### src/rtl/leaf_pkg.sv
// Shared definitions for the leaf streaming FIFO: default payload width,
// payload word type and the pointer-width helper.
package leaf_pkg;

  localparam int DEFAULT_DATA_W = 8;

  typedef logic [DEFAULT_DATA_W-1:0] word_t;

  // A depth of 1 would give a zero-width pointer, so clamp to one bit.
  function automatic int ptr_width(input int depth);
    return (depth < 2) ? 1 : $clog2(depth);
  endfunction

endpackage

### src/rtl/leaf_stream_fifo_mem.sv
// DEPTH x DATA_W register array: synchronous write, asynchronous read,
// synchronous clear on rst (clear wins over a concurrent write).
module leaf_stream_fifo_mem
  import leaf_pkg::*;
#(
  parameter int DATA_W = DEFAULT_DATA_W,
  parameter int DEPTH  = 4,
  parameter int PTR_W  = ptr_width(DEPTH)
) (
  input  logic              clk,
  input  logic              rst,
  input  logic              wr_en,
  input  logic [PTR_W-1:0]  wr_addr,
  input  logic [DATA_W-1:0] wr_data,
  input  logic [PTR_W-1:0]  rd_addr,
  output logic [DATA_W-1:0] rd_data
);

  logic [DATA_W-1:0] mem_q [DEPTH];
  logic [DATA_W-1:0] mem_d [DEPTH];

  always_comb begin
    mem_d = mem_q;
    if (wr_en) begin
      mem_d[wr_addr] = wr_data;
    end
  end

  always_ff @(posedge clk) begin
    if (rst) begin
      mem_q <= '{default: '0};
    end else begin
      mem_q <= mem_d;
    end
  end

  assign rd_data = mem_q[rd_addr];

endmodule

### src/rtl/leaf_stream_fifo.sv
// Leaf streaming FIFO with valid/ready on both sides and occupancy count.
// Define LEAF_STREAM_FIFO_STATS_EN to add push_total and hwm statistics outputs.
module leaf_stream_fifo
  import leaf_pkg::*;
#(
  parameter  int DATA_W = DEFAULT_DATA_W,
  parameter  int DEPTH  = 4,
  localparam int CNT_W  = $clog2(DEPTH) + 1
) (
  input  logic              clk,
  input  logic              rst,
  input  logic              in_valid,
  output logic              in_ready,
  input  logic [DATA_W-1:0] in_data,
  output logic              out_valid,
  input  logic              out_ready,
  output logic [DATA_W-1:0] out_data,
`ifdef LEAF_STREAM_FIFO_STATS_EN
  output logic [31:0]       push_total,
  output logic [CNT_W-1:0]  hwm,
`endif
  output logic [CNT_W-1:0]  count
);

  localparam int PTR_W = ptr_width(DEPTH);

  logic [PTR_W-1:0] wr_ptr_q, wr_ptr_d;
  logic [PTR_W-1:0] rd_ptr_q, rd_ptr_d;
  logic [CNT_W-1:0] count_q, count_d;
  logic             push;
  logic             pop;

  // Ready/valid depend only on the registered count, so out_ready never
  // reaches in_ready combinationally.
  assign in_ready  = (count_q != CNT_W'(DEPTH));
  assign out_valid = (count_q != '0);
  assign push      = in_valid && in_ready;
  assign pop       = out_valid && out_ready;
  assign count     = count_q;

  always_comb begin
    wr_ptr_d = wr_ptr_q;
    rd_ptr_d = rd_ptr_q;
    count_d  = count_q;
    if (push) begin
      wr_ptr_d = wr_ptr_q + PTR_W'(1);
    end
    if (pop) begin
      rd_ptr_d = rd_ptr_q + PTR_W'(1);
    end
    unique case ({push, pop})
      2'b10:   count_d = count_q + CNT_W'(1);
      2'b01:   count_d = count_q - CNT_W'(1);
      default: count_d = count_q;
    endcase
  end

  always_ff @(posedge clk) begin
    if (rst) begin
      wr_ptr_q <= '0;
      rd_ptr_q <= '0;
      count_q  <= '0;
    end else begin
      wr_ptr_q <= wr_ptr_d;
      rd_ptr_q <= rd_ptr_d;
      count_q  <= count_d;
    end
  end

  leaf_stream_fifo_mem #(
    .DATA_W (DATA_W),
    .DEPTH  (DEPTH),
    .PTR_W  (PTR_W)
  ) u_mem (
    .clk     (clk),
    .rst     (rst),
    .wr_en   (push),
    .wr_addr (wr_ptr_q),
    .wr_data (in_data),
    .rd_addr (rd_ptr_q),
    .rd_data (out_data)
  );

`ifdef LEAF_STREAM_FIFO_STATS_EN
  logic [31:0]      push_total_q, push_total_d;
  logic [CNT_W-1:0] hwm_q, hwm_d;

  // hwm samples the registered count, so a new maximum shows one cycle later.
  always_comb begin
    push_total_d = push_total_q;
    hwm_d        = hwm_q;
    if (push) begin
      push_total_d = push_total_q + 32'd1;
    end
    if (count_q > hwm_q) begin
      hwm_d = count_q;
    end
  end

  always_ff @(posedge clk) begin
    if (rst) begin
      push_total_q <= '0;
      hwm_q        <= '0;
    end else begin
      push_total_q <= push_total_d;
      hwm_q        <= hwm_d;
    end
  end

  assign push_total = push_total_q;
  assign hwm        = hwm_q;
`endif

endmodule

### config.mk
export PLATFORM = ihp-sg13g2
export DESIGN_NAME = leaf_stream_fifo
export DESIGN_NICKNAME = d
export VERILOG_FILES = /design/src/rtl/leaf_pkg.sv /design/src/rtl/leaf_stream_fifo_mem.sv /design/src/rtl/leaf_stream_fifo.sv
export SDC_FILE = /design/constraint.sdc
export NUM_CORES = 1
export LEC_CHECK = 0
export ABC_AREA = 1
export BUFFER_PORTS_ARGS = -buffer_cell sg13g2_buf_2
export CAP_MARGIN = 20
export CORE_ASPECT_RATIO = 0.75
export CORE_MARGIN = 25
export CORE_UTILIZATION = 55
export DETAILED_ROUTE_END_ITERATION = 8
export PLACE_DENSITY = 0.77
export SLEW_MARGIN = 30
export SYNTH_ARGS = -nofsm -noshare
export SYNTH_HDL_FRONTEND = slang
export SYNTH_HIERARCHICAL = 1
export SYNTH_SLANG_ARGS = --single-unit
### constraint.sdc
create_clock -name clk -period 1.47 [get_ports clk]
set_clock_uncertainty 0.15 [all_clocks]
set_input_delay 0.0735 -clock clk [delete_from_list [all_inputs] [get_ports clk]]
set_output_delay 0.0735 -clock clk [all_outputs]
set_load 0.02 [all_outputs]
==> qor.txt <==
status = complete, no violations
DR WL/cell = 18.91 um
synth unique cells = 24
largest family of logic cells by synthesized area = simple AND/OR/NAND/NOR gates
setup total negative slack = 0 ns
unrepaired setup endpoints after global routing = false
number of inserted diodes = 0
Post-Synthesis Cells = 293
Synth Area per Inst = 13.49 um2
Worst path slowest cell = dfrbpq_1
die area = 0.01825 mm2
critical path class = reg -> out
CTS root buf = buf_4
All-Layer GR Usage = 5.805%
fin nets = 396
fraction of layout cells with a size suffix above 1 = 12.27%
Slew HR = 92.43%
total grt overflow = 0
DRT Pass-1 Iters = 4
Power Internal = 2.016 mW
worst-path fanout max = 8
Clock H-tree levels = 3
most frequent cells in the layout = nand2_1, nor2_1, dfrbpq_1, tiehi, inv_1
Clock Power Share = 17.4%
core box area = 0.006998 mm2
NetSw = 644.1 uW
vias in the first global route = 2033
fin. max-slew vios = 0
first-pass GRT wire length = 12070 um
max cap viols = 0
fin crit share = 86.85%
CP startpoint = rd_ptr_q[0]
# Taps = 0
Initial Util = 56.49%
max-fanout violation count = 0
vias per cell = 5.159
synthesized flop and latch total = 39
Clock Path Buffers = 2
Setup violations, final = 0
die width = 147.9 um
fmax = 783.3 MHz
total chip power = 2.660 mW
Buf/Inv on CP = 2
commonest non-fill, non-tap cell in the layout = nand2_1
Lkg Pwr = 156.0 nW
Peak supply drop = 7.068 mV
crit path cell chain = buf_1 > a21oi_1 > a22oi_1 > buf_2
minimum clock period = 1.277 ns
cell family with most CP delay = buffers and inverters
post-synthesis cell area = 0.003954 mm2
die span in y = 123.4 um
power density over cell area = 556.5 mW/mm2
DRC viols = 0
worst r2r src = count[0]
Seq/Total Area, Yosys = 48.33%
# clock sinks = 39
worst skew pair latency = 0.23 ns
worst path arrival time = 1.05 ns
Area growth syn-to-layout = 20.93%
Worst Tran Pin Value = 0.1898 ns
Sw Share = 24.21%
Final HPWL DP = 5543 um
GPL Wtd Cong = 0.4837
synth warn = 4
Iteration-0 DRC Markers = 93
compound-gate portion of the synthesized area = 6.464%
min-delay worst type = reg -> reg
post-route ant nets = 0
Clk pin slew, worst setup/hold paths = 0.04 ns
mux contribution to synthesized area = 0%
hold_sp = u_mem/mem_q[17]
critical path endpoint category = output pin
area share of xor/xnor cells in the synthesized design = 0.7343%
# port buffers = 24
CP startpoint kind = flip-flop
CTS tree = built
Main synth FF type = dfrbpq_1
postcts setup bufs = 0
Inserted Clock Buffers = 9
largest net degree at the start of global routing = 9
Row Count = 19
Final Hold Viols = 0
Logic pwr share = 21.9%
I/O pin cnt = 25
Vias = 1976
initial antenna violation count = 0
simple-gate share of the synthesized area = 36.67%
Worst path max stage delay = 0.26 ns
Seq pwr share = 60.6%
final WL = 7242 um
Crit path required time = 1.25 ns
post-layout util = 68.32%
==> cell families (layout without fill, tap and decap cells) <==
group / after synthesis / after routing
xor+xnor: 2 / 2
flops: 39 / 39
simple gates: 183 / 183
buf+inv: 41 / 94
compound gates: 26 / 26
other cells: 2 / 39
==> cells in the mapped netlist (2+ instances only) <==
| library cell | n | share of area, % |
|---|---|---|
| xnor2_1 | 2 | 0.73 |
| buf_4 | 2 | 0.73 |
| nor2b_1 | 11 | 2.5 |
| a22oi_1 | 8 | 2.2 |
| nand2_2 | 5 | 1.4 |
| inv_1 | 27 | 3.7 |
| nand2_1 | 70 | 13 |
| buf_2 | 6 | 1.4 |
| tiehi | 2 | 0.37 |
| dfrbpq_1 | 39 | 48 |
| nand2b_1 | 16 | 3.7 |
| nor3_1 | 4 | 0.92 |
| nor2_1 | 57 | 10 |
| buf_1 | 3 | 0.55 |
| nand3_1 | 13 | 3.0 |
| and2_1 | 2 | 0.46 |
| a21oi_1 | 17 | 3.9 |
| nor2_2 | 3 | 0.83 |
==> state kept, by name (all words and copies together) (netlist names) <==
name,count
count,3
u_mem/mem_q,32
rd_ptr_q,2
wr_ptr_q,2
==> power by group through the flow <==
stage,Combinational (mW),Clock (mW),Sequential (mW)
after floorplan,0.382,0,1.62
after global placement,0.556,0,1.63
after detailed placement,0.563,0,1.63
after CTS,0.584,0.471,1.61
after global routing,0.653,0.520,1.62
final,0.583,0.464,1.61
==> cell type report <==
cell class | count | area, um2
multi-input cells | 211 | 1740
inverters | 29 | 165.1
tie cells | 39 | 283.0
fillers | 388 | 2217
flip-flops and latches | 39 | 1911
clock inverters | 1 | 5.443
clock buffers | 9 | 130.6
repair buffers | 55 | 546.1
==> metal layers <==
layer	routed length, um	share of wire, %	track usage, %	up-vias
Metal5	5	0.069	0	-
Metal4	90	1.2	0	2
Metal3	3106	43	9.103	32
Metal2	4040	56	14.72	865
Metal1	-	-	-	1077
==> path summary, 6_finish.rpt <==
check	to	slack, ns	cells after the start
max	out_data[7]	0.19	4
min reg2reg	u_mem/mem_q[17]	0.16	2
min	u_mem/mem_q[17]	0.16	2
max reg2reg	u_mem/mem_q[31]	0.21	8
==> timing repair <==
| item | in CTS | in global routing |
|---|---|---|
| hold buffers | 11 | 0 |
| setup endpoints to repair | 0 | 11 |
| gates resized for setup | 0 | 1 |
| hold endpoints to repair | 39 | 0 |
==> tightest hold or removal path: cells and delay by family, from the launching register on <==
kind / cells / cell delay, ns
flops: 1 / 0.18
simple gates: 2 / 0.10
==> metrics by stage <==
stage	setup slack (ns)	instance area, um2	instances	hold WS (ns)
after floorplan	0.1378	4222	330	-0.02065
after global placement	0.1757	4460	362	0.1178
after detailed placement	0.1333	4460	362	0.1158
after CTS	0.1205	4776	383	0.1664
after global routing	0.1001	4781	383	0.1839
final	0.1933	4781	383	0.1636
Note: power is estimated with default switching activity, not from simulation.
